[src/rtl/fetch_stage_ctrl.sv]
// fetch_stage_ctrl: PC register and IF/ID pipeline register with stall, redirect/flush and saturating stall counter
module fetch_stage_ctrl #(
  parameter logic [31:0] RESET_PC = 32'h0000_0000,
  parameter int CNT_WIDTH = 16
) (
  input  logic                 clk,
  input  logic                 rst,
  input  logic                 pc_load,
  input  logic                 ifid_load,
  input  logic                 ifid_flush,
  input  logic [1:0]           pc_src,
  input  logic [31:0]          branch_target,
  input  logic [31:0]          jump_target,
  input  logic [31:0]          jr_target,
  output logic [31:0]          imem_addr,
  input  logic [31:0]          imem_rdata,
  output logic [31:0]          pc,
  output logic [31:0]          instr_id,
  output logic [31:0]          pc_plus4_id,
  output logic                 valid_id,
  output logic [CNT_WIDTH-1:0] stall_count
);
  logic [31:0] pcPlus4, nextPc;
  assign imem_addr = pc;
  always_comb begin
    pcPlus4 = pc + 32'd4;
    nextPc = pc_src == 2'd0 ? pcPlus4 :
             pc_src == 2'd1 ? branch_target :
             pc_src == 2'd2 ? jump_target : jr_target;
  end
  always_ff @(posedge clk) begin
    if (rst) begin
      pc <= RESET_PC;
      instr_id <= '0;
      pc_plus4_id <= '0;
      valid_id <= 1'b0;
      stall_count <= '0;
    end else begin
      if (pc_load) pc <= {nextPc[31:2], 2'b00};
      // stall wins over flush: a held IF/ID keeps the branch for re-evaluation
      if (ifid_load) begin
        instr_id <= ifid_flush ? 32'h0 : imem_rdata;
        pc_plus4_id <= ifid_flush ? 32'h0 : pcPlus4;
        valid_id <= !ifid_flush;
      end
      if (!pc_load && stall_count != '1) stall_count <= stall_count + 1'b1;
    end
  end
endmodule

[config.mk]
export PLATFORM = asap7
export DESIGN_NAME = fetch_stage_ctrl
export DESIGN_NICKNAME = d
export VERILOG_FILES = /design/src/rtl/fetch_stage_ctrl.sv
export SDC_FILE = /design/constraint.sdc
export NUM_CORES = 1
export LEC_CHECK = 0
export ABC_AREA = 1
export BUFFER_PORTS_ARGS = -buffer_cell BUFx2_ASAP7_75t_R
export CORE_ASPECT_RATIO = 2
export CORE_MARGIN = 2
export CORE_UTILIZATION = 57
export CORNER = WC
export DETAILED_ROUTE_END_ITERATION = 10
export PLACE_DENSITY = 0.95
export SLEW_MARGIN = 20
export SYNTH_ARGS = -nofsm -noshare
export SYNTH_HDL_FRONTEND = slang
export SYNTH_SLANG_ARGS = --single-unit
[constraint.sdc]
# times in ps, capacitances in fF
create_clock -name clk -period 921 [get_ports clk]
set_clock_uncertainty 20 [all_clocks]
set_input_delay 46.05 -clock clk [delete_from_list [all_inputs] [get_ports clk]]
set_output_delay 46.05 -clock clk [all_outputs]
set_load 2 [all_outputs]
# Word level (Yosys, flattened, before mapping)
# Cells that the tools add are included.
word_totals:
  register_bits: 111
  inputBits: 135
  out_inout_bits: 145
  wordCells: 19
classes:
  n_addsub: 2
  n_eq_ne: 3
  n_mux: 5
  reduce_logical: 4
op_table:
  columns: ["operator", "n"]
  rows:
  - ["32-bit two-way mux", 5]
  - ["32-bit by 3-bit adder with 32-bit output (second input constant)", 1]
  - ["16-bit by 1-bit adder with 16-bit output (second input constant)", 1]
  - ["16-bit inequality test (second input constant)", 1]
  - ["2-bit by 1-bit equality test with 1-bit output (second input constant)", 1]
  - ["2-bit equality test (second input constant)", 1]
  - ["1-bit logical NOT", 2]
  - ["2-bit logical NOT", 1]
  - ["1-bit logical AND", 1]

# Depth between registers and ports, before layout
# Gate-level depths: netlist of the first run.
depth:
  word_depth: 4
  mapped_depth: 10
  ltp_nobuf: 9

# Worst setup path after synthesis of the first run
# Ideal clock, no wire load.
synth_timing:
  kind: "reg-to-reg"
  start: "register pc[2] (netlist: imem_addr[2])"
  end: "register pc_plus4_id[12]"
  setup_time_ps: 28.1
  arrival_ps: 381.2
  required_time_ps: 872.9
  path_slack_ps: 491.7
  stages_incl_launch_ff: 8
  path_buffers: 0
  period_less_slack_ps: 429.3
  cell_sequence: "DFFHQNx1 -> NOR2x2 -> NAND2x2 -> NOR2x2 -> AND2x2 -> XOR2x2 -> AO21x1 -> AND2x2"
synth_via:
  elab_chain_len: 2
synth_rtl:
  columns: ["item", "line", "text"]
  rows:
  - ["from (decl)", "17", "output logic [31:0] pc,"]
  - ["from (signal assigned)", "39", "if (pc_load) pc <= {nextPc[31:2], 2'b00};"]
  - ["32-bit by 3-bit adder with 32-bit output", "26", "pcPlus4 = pc + 32'd4;"]
  - ["32-bit two-way mux", "43", "pc_plus4_id <= ifid_flush ? 32'h0 : pcPlus4;"]
  - ["to (signal assigned)", "43", null]
  - ["to (decl)", "19", "output logic [31:0] pc_plus4_id,"]
# No other way between the ends.
# A chain may end at the register's enable or synchronous reset.

# Final worst setup path of the first run
layout_timing:
  start: "register stall_count[0]"
  end: "register stall_count[8]"
layout_via:
  elab_chain_len: 2
  word_cells_on_any_way: 3
  classes_between: "add/sub: 1; eq/ne: 1; reduce/logical: 1"
layout_rtl:
  columns: ["item", "line", "text"]
  rows:
  - ["from (decl)", "21", "output logic [CNT_WIDTH-1:0] stall_count"]
  - ["from (signal assigned)", "46", "if (!pc_load && stall_count != '1) stall_count <= stall_count + 1'b1;"]
  - ["parallel branches: the longest is 2 deep, another holds 16-bit by 1-bit adder with 16-bit output", null, null]
# Parallel ways; which one is timed is not known.

==> metrics, run 1 <==
TNS Setup=0 ps; number of storage elements in the synthesis netlist=109; largest voltage drop on the vdd net=1260 µV; clock root buffer=BUFx4_ASAP7_75t_R; count of buffers from port buffering=267; number of distinct standard cells referenced by the synthesized netlist=32; floorplan die area=315 µm²; most common library cell in the layout ignoring fill and taps=BUFx2_ASAP7_75t_R; worst setup path class=flop to flop; Hold WC Path Type=input pin to flop; via total after detailed routing=8,923; Initial DRT Pass Iterations=4; horizontal die dimension=13.6 µm; slack of the critical path=418 ps; Top-Level Pins=280; largest net degree at the start of global routing=54; sequential element share of the synthesized area=0.304; vias per cell=6.50; Synth area leader=DFFHQNx1_ASAP7_75t_R; source of the worst hold timing path=jump_target[20]; critical path's top delay family=simple AND/OR/NAND/NOR gates; Filler Cells Inserted=782; startpoint of the most critical setup path=stall_count[0]; total routing usage reported by global routing=0.113; worst max-slew margin expressed relative to the limit=0.274; synth-to-layout area growth=27.5%; overflow left after global routing=0; final standard cell count with taps included and fillers excluded=1,372; Gates resized, CTS repair=0; reg2reg start=stall_count[0]; Routed Wire Length=3030 µm; register cell area after layout=31.8 µm²; number of placed instances with taps included=1,252; sort of element at the start of the critical path=flop; cells along the critical path=NOR2x2 > AND2x4 > NAND2x2 > NOR2x2 > AOI21x1 > BUFx2 > NAND2x1 > NAND2x1 > AND2x2; total chip power=0.253 mW; status=completed; Mapped Cells=913; Total Nets Final=1,362; Initial Util=0.583; Comb pwr share=0.282; ratio of cells with drive above 1 in the final layout=0.440; final number of setup-violating endpoints=0; share of power burned in the clock network=0.246; Placer Congestion=0.558; clock tree sinks=109; synth top area cells=DFFHQNx1_ASAP7_75t_R (30%), AOI21x1_ASAP7_75t_R (11%), NAND2x1_ASAP7_75t_R (7.7%); clock input transition at the sequential cells of the worst setup and hold paths=57 ps; row cnt=70; internal power of the cells=0.168 mW; net switching power=0.0835 mW; worst endpoint data arrival time=575 ps; area of combinational cells with multiple inputs=59.7 µm²; fraction of post-synthesis cell area in the top cell type by area=0.304; net switching fraction of the power=0.330; Worst Tran Pin Value=232 ps; number of DRC violations after detailed-routing iteration 0=143; core footprint=180 µm²; delay of the slowest cell on the worst path=115 ps; drt wl/cell=2.21 µm; share of the clock period used by the worst path=0.546; crit path time final=503 ps; highest-count cells in the layout ignoring fill and taps=BUFx2_ASAP7_75t_R (376), INVx1_ASAP7_75t_R (130), DFFHQNx1_ASAP7_75t_R (109), AOI21x1_ASAP7_75t_R (99), NAND2x1_ASAP7_75t_R (92); worst setup slack before clock tree synthesis=361 ps; H-tree lvl count=3; setup repair after global routing missed its margin=no; number of buffers and inverters on the critical path=1; number of remaining DRC errors=0; Ys Warns=1; cell with the largest stage delay on the worst path=DFFHQNx1_ASAP7_75t_R; Chip Height=23.2 µm; # diodes=0; Cell Area, Synth=105 µm²; Max FO, Critical Path=19; Mapped Avg Cell Area=0.115 µm²; ratio of total power to cell area=1900 nW/µm²; Clk Latency, worst-skew pair=104 ps; portion of total power attributed to sequential cells=0.472; max frequency=1.99 GHz; cell leakage power=1620 nW; global-route wire length before repair=4490 µm; number of CTS-inserted buffers=9; flop2flop setup slack=418 ps; clock tree from TritonCTS=done; max-capacitance violation count=0; count of final hold-check violations=0; element type at the critical path end=flop; final antenna-violating net count=0; number of global-route vias before repair=8,416; required arrival time at the worst endpoint=993 ps; clk buf depth=2; final standard cell utilization of the core=0.743; number of max-slew violations in the final report=0; final HPWL from detailed placement=2310 µm
final cells by class:
cell class | instances | share of cell area
Clock buffer | 9 | 0.00688
Inverter | 146 | 0.0503
Multi-Input combinational cell | 574 | 0.448
Sequential cell | 109 | 0.238
Timing Repair Buffer | 381 | 0.212
Tap cell | 140 | 0.0306
Clock inverter | 7 | 0.0126
Tie cell | 6 | 0.00197
per-layer routing:
layer / up-vias / global-route usage / wire length [µm]
M5: 0 / 0.0476 / 221
M7: - / 0 / 0
M4: 165 / 0.0508 / 401
M3: 683 / 0.252 / 1540
M2: 4586 / 0.196 / 859
M1: 3489 / - / -
M6: 0 / 0 / 0
path summary, 6_finish.rpt:
kind,to,depth (start not counted)
setup / recovery,stall_count[8],9
hold / removal,imem_addr[20],6
hold reg to reg,stall_count[15],1
setup reg to reg,stall_count[8],9
cells by family after synthesis:
kind of cell / synth area share
other: 0.000418
AND/OR/NAND/NOR: 0.260
flip-flops: 0.304
buffers and inverters: 0.125
XOR/XNOR: 0.0306
AO/OA/AOI/OAI: 0.280
flip-flops by register name, indices dropped and copies added, names as in the netlist:
register	flops
imem_addr	30
stall_count	16
pc_plus4_id	30
valid_id	1
instr_id	32
through the flow:
step / cell area (µm²) / hold WS, ps
2_1_floorplan: 105 / 58.1
3_3_place_gp: 123 / 64.0
3_5_place_dp: 123 / 65.1
4_1_cts: 133 / 0.0880
5_1_grt: 133 / 0.778
6_report: 133 / 1.88
timing repair:
item / 4_1_cts / 5_1_grt
setup buffers: 0 / 0
hold buffers: 96 / 6
endpoints found under the hold margin: 53 / 6
worst reg2reg max path: stages (launching register included):
cell	delay, ps
DFFHQNx1_ASAP7_75t_R	115
NOR2x2_ASAP7_75t_R	35
AND2x4_ASAP7_75t_R	39
NAND2x2_ASAP7_75t_R	32
NOR2x2_ASAP7_75t_R	33
AOI21x1_ASAP7_75t_R	20
BUFx2_ASAP7_75t_R	90
NAND2x1_ASAP7_75t_R	43
NAND2x1_ASAP7_75t_R	27
AND2x2_ASAP7_75t_R	35
power groups by stage:
stage          sequential, mW  combinational (mW)  clock (mW)
6_report                0.120              0.0715      0.0622
5_1_grt                 0.120              0.0748      0.0653
4_1_cts                 0.119              0.0699      0.0623
3_5_place_dp            0.124              0.0639           0
3_3_place_gp            0.124              0.0628           0
2_1_floorplan           0.124              0.0477           0
cell usage after synthesis, drive strengths merged:
cell type	number
BUF	83
NAND2	95
AOI221	1
AND2	78
TIELO	1
OAI22	8
OA21	14
AND3	19
NOR3	3
AO32	1
AOI21	99
XNOR2	1
AO21	54
OA211	4
NAND3	5
OR3	14
OAI21	39
AO22	39
INV	146
DFFHQN	109
NOR2	81
XOR2	19
(Power assumes the default switching activity.)
==> inputs of run 2 (changes only) <==
--- a/config.mk
+++ b/config.mk
@@ -5,14 +5,14 @@
 export SDC_FILE = /design/constraint.sdc
 export NUM_CORES = 1
 export LEC_CHECK = 0
-export ABC_AREA = 1
+export ABC_AREA = 0
 export BUFFER_PORTS_ARGS = -buffer_cell BUFx2_ASAP7_75t_R
 export CORE_ASPECT_RATIO = 2
 export CORE_MARGIN = 2
-export CORE_UTILIZATION = 57
+export CORE_UTILIZATION = 52
 export CORNER = WC
 export DETAILED_ROUTE_END_ITERATION = 10
-export PLACE_DENSITY = 0.95
+export PLACE_DENSITY = 0.89
 export SLEW_MARGIN = 20
 export SYNTH_ARGS = -nofsm -noshare
 export SYNTH_HDL_FRONTEND = slang
==> constraint.sdc (replaced) <==
# times in ps, capacitances in fF
create_clock -name clk -period 526 [get_ports clk]
set_clock_uncertainty 20 [all_clocks]
set_input_delay 26.3 -clock clk [delete_from_list [all_inputs] [get_ports clk]]
set_output_delay 26.3 -clock clk [all_outputs]
set_load 2 [all_outputs]
==> run 2 against run 1 <==
Global-route usage decreased by 0.67 points. Fmax decreased by 1.7%. Setup slack got worse by 400 ps. Worst hold slack improved by 2.7 ps. Critical path depth decreased by 3. Synthesized cell count decreased by 8.9%. Sequential share of layout area increased by 1.6 points. Flip-flop and latch count unchanged. Critical path type unchanged. Critical endpoint is now imem_addr[24]. Highest routed layer unchanged.
==> metrics, run 2 <==
number of CTS-inserted buffers=9 (unchanged); Filler Cells Inserted=913 (was 782); H-tree lvl count=3 (unchanged); main combinational cell family by area after synthesis=compound AO/OA/AOI/OAI gates (unchanged); Post-CTS Repair Setup Buffers=0 (unchanged); number of distinct standard cells referenced by the synthesized netlist=41 (was 32); most common library cell in the layout ignoring fill and taps=BUFx2_ASAP7_75t_R (unchanged); # diodes=0 (unchanged); clock root buffer=BUFx4_ASAP7_75t_R (unchanged); M2 usage in global routing=0.190 (was 0.196); largest voltage drop on the vdd net=1850 µV (was 1260 µV); crit path time final=511 ps (was 503 ps); total chip power=0.417 mW (was 0.253 mW); worst endpoint data arrival time=571 ps (was 575 ps); clk buf depth=2 (unchanged); count of final hold-check violations=0 (unchanged); count of buffers from port buffering=267 (unchanged); leading cell type by number of instances after synthesis=INVx1_ASAP7_75t_R (unchanged); most used standard cells in the synthesized netlist=INVx1_ASAP7_75t_R (136), DFFHQNx1_ASAP7_75t_R (109), BUFx2_ASAP7_75t_R (103), AND2x2_ASAP7_75t_R (78), AO21x1_ASAP7_75t_R (50) (was INVx1_ASAP7_75t_R (134), DFFHQNx1_ASAP7_75t_R (109), AOI21x1_ASAP7_75t_R (99), NAND2x1_ASAP7_75t_R (92), AND2x2_ASAP7_75t_R (77)); max frequency=1.96 GHz (was 1.99 GHz); Routed Wire Length=2860 µm (was 3030 µm); final std cell area, no fill=125 µm² (was 133 µm²); required arrival time at the worst endpoint=585 ps (was 993 ps); largest net degree at the start of global routing=43 (was 54); arithmetic-cell share of the synthesized area counting full adders, half adders and majority gates=0 (unchanged); routing layer with the top usage in global route=M3 (unchanged); horizontal die dimension=13.6 µm (about the same); Initial DRT Pass Iterations=4 (unchanged); core footprint=181 µm² (was 180 µm²); final number of setup-violating endpoints=0 (unchanged); clock input transition at the sequential cells of the worst setup and hold paths=47 ps (was 57 ps); highest-count cells in the layout ignoring fill and taps=BUFx2_ASAP7_75t_R (416), INVx1_ASAP7_75t_R (133), DFFHQNx1_ASAP7_75t_R (109), AND2x2_ASAP7_75t_R (78), AO21x1_ASAP7_75t_R (50) (was BUFx2_ASAP7_75t_R (376), INVx1_ASAP7_75t_R (130), DFFHQNx1_ASAP7_75t_R (109), AOI21x1_ASAP7_75t_R (99), NAND2x1_ASAP7_75t_R (92)); number of remaining DRC errors=0 (unchanged); proportion of register bits with asynchronous set or reset after synthesis=0 (unchanged); M3 track demand over resource in global routing=0.239 (was 0.252); ratio of cells with drive above 1 in the final layout=0.516 (was 0.440); Mapped Cells=832 (was 913); vias per cell=6.61 (was 6.50); sort of element at the start of the critical path=flop (unchanged); final antenna-violating net count=0 (unchanged); status=completed (unchanged); row cnt=70 (unchanged); number of max-slew violations in the final report=0 (unchanged); overflow left after global routing=0 (unchanged); synthesized-area fraction occupied by ao, oa, aoi and oai cells=0.268 (was 0.280); register with the most flip-flops=instr_id (unchanged); number of global-route vias before repair=8,293 (was 8,416); Placer Congestion=0.567 (was 0.558); sequential element share of the synthesized area=0.330 (was 0.304); final standard cell count with taps included and fillers excluded=1,301 (was 1,372); slack of the critical path=14.7 ps (was 418 ps); Clk Latency, worst-skew pair=99 ps (was 104 ps); Top FF cell, synth=DFFHQNx1_ASAP7_75t_R (unchanged); global-route wire length before repair=4340 µm (was 4490 µm); fraction of post-synthesis cell area in the top cell type by area=0.330 (was 0.304); final HPWL from detailed placement=2240 µm (was 2310 µm); ratio of total power to cell area=3340 nW/µm² (was 1900 nW/µm²); Largest register FFs=32 (unchanged); simple-gate share of the synthesized area=0.233 (was 0.260); number of storage elements in the synthesis netlist=109 (unchanged); XOR/XNOR Fraction of Synth Area=0.0236 (was 0.0306); number of DRC violations after detailed-routing iteration 0=143 (unchanged); Cell Area, Synth=96.5 µm² (was 105 µm²); TNS Setup=0 ps (unchanged); total routing usage reported by global routing=0.106 (was 0.113); element type at the critical path end=flop (unchanged); Final Hold Slack=4.57 ps (was 1.88 ps); Chip Height=23.3 µm (was 23.2 µm); floorplan die area=317 µm² (was 315 µm²); Top-Level Pins=280 (unchanged); M4 demand-to-capacity share in global routing=0.0459 (was 0.0508); clock tree from TritonCTS=done (unchanged); Initial Util=0.534 (was 0.583); Total Nets Final=1,294 (was 1,362); worst setup path class=flop to flop (unchanged); number of placed instances with taps included=1,174 (was 1,252); drt wl/cell=2.20 µm (was 2.21 µm); Ys Warns=1 (unchanged); setup repair after global routing missed its margin=no (unchanged); Max FO, Critical Path=11 (was 19); Synth area leader=DFFHQNx1_ASAP7_75t_R (unchanged); Mapped Avg Cell Area=0.116 µm² (was 0.115 µm²); cell leakage power=1570 nW (was 1620 nW); share of the clock period used by the worst path=0.972 (was 0.546); worst setup slack before clock tree synthesis=33.5 ps (was 361 ps); max-capacitance violation count=0 (unchanged); placed inst area=115 µm² (was 123 µm²); via total after detailed routing=8,604 (was 8,923); clock tree sinks=109 (unchanged); worst max-slew margin expressed relative to the limit=0.298 (was 0.274); Worst Tran Pin Value=225 ps (was 232 ps); synth-to-layout area growth=29.4% (was 27.5%); synth top area cells=DFFHQNx1_ASAP7_75t_R (33%), BUFx2_ASAP7_75t_R (7.8%), AND2x2_ASAP7_75t_R (7.1%) (was DFFHQNx1_ASAP7_75t_R (30%), AOI21x1_ASAP7_75t_R (11%), NAND2x1_ASAP7_75t_R (7.7%)); final standard cell utilization of the core=0.691 (was 0.743); Hold WC Path Type=input pin to flop (unchanged); register cell area after layout=31.8 µm² (unchanged); area of combinational cells with multiple inputs=50.7 µm² (was 59.7 µm²)
[run 2: changes by cell type after synthesis, sizes merged, moves of 10 or more]
| cell | delta |
|---|---|
| OA21 | +17 |
| OAI21 | -31 |
| AOI21 | -78 |
| NOR2 | -66 |
| NAND2 | -61 |
| AO32 | +14 |
| BUF | +25 |
| XNOR2 | +12 |
| OA211 | +18 |
| OR3 | +24 |
| XOR2 | -18 |
| OR2 | +12 |
| OR4 | +29 |
| INV | -10 |
[run 2: worst paths after layout]
| kind | from | to | slack [ps] | cells past startpoint |
|---|---|---|---|---|
| setup reg to reg | imem_addr[16] | imem_addr[24] | 15 | 6 |
| hold / removal | branch_target[14] | imem_addr[14] | 5 | 5 |
| setup / recovery | imem_addr[16] | imem_addr[24] | 15 | 6 |
| hold reg to reg | pc_plus4_id[19] | pc_plus4_id[19] | 58 | 1 |
[run 2: layout make-up]
type | instances | share of cell area
Sequential cell | 109 | 0.255
Multi-Input combinational cell | 478 | 0.406
Inverter | 136 | 0.0481
Clock buffer | 12 | 0.0109
Timing Repair Buffer | 419 | 0.245
Tap cell | 140 | 0.0327
Tie cell | 6 | 0.00210
Clock inverter | 1 | 0.000584
[run 2: critical path, cell delays in order, from the launching register on]
cell and delay, ps:
DFFHQNx1_ASAP7_75t_R 109, OR4x1_ASAP7_75t_R 65, OR4x2_ASAP7_75t_R 101, OR4x1_ASAP7_75t_R 86, AO32x1_ASAP7_75t_R 60, OAI21x1_ASAP7_75t_R 19, BUFx2_ASAP7_75t_R 28
[run 2: what timing repair did]
item | 4_1_cts | 5_1_grt
gates resized for setup | 0 | 0
hold endpoints to repair | 65 | 1
hold buffers | 113 | 1
[run 2: metal layers]
layer | routed length (µm) | up-vias | share of wire
M1 | - | 3409 | -
M2 | 873 | 4396 | 0.30
M3 | 1470 | 665 | 0.51
M4 | 365 | 134 | 0.13
M5 | 159 | 0 | 0.056
M6 | 0 | 0 | 0
M7 | 0 | - | 0
[run 2: power breakdown]
group | switching (mW) | leakage (nW) | internal (mW)
logic | 0.0550 | 1250 | 0.0586
registers | 0.00507 | 287 | 0.202
clock network | 0.0591 | 23.9 | 0.0365
total | 0.119 | 1570 | 0.297
[run 2: kinds of logic (layout without fill, tap and decap cells)]
logic type,after synthesis,count (layout)
simple gates,244,244
buf+inv,244,568
compound gates,220,220
flops,109,109
xor+xnor,14,14
other cells,1,6
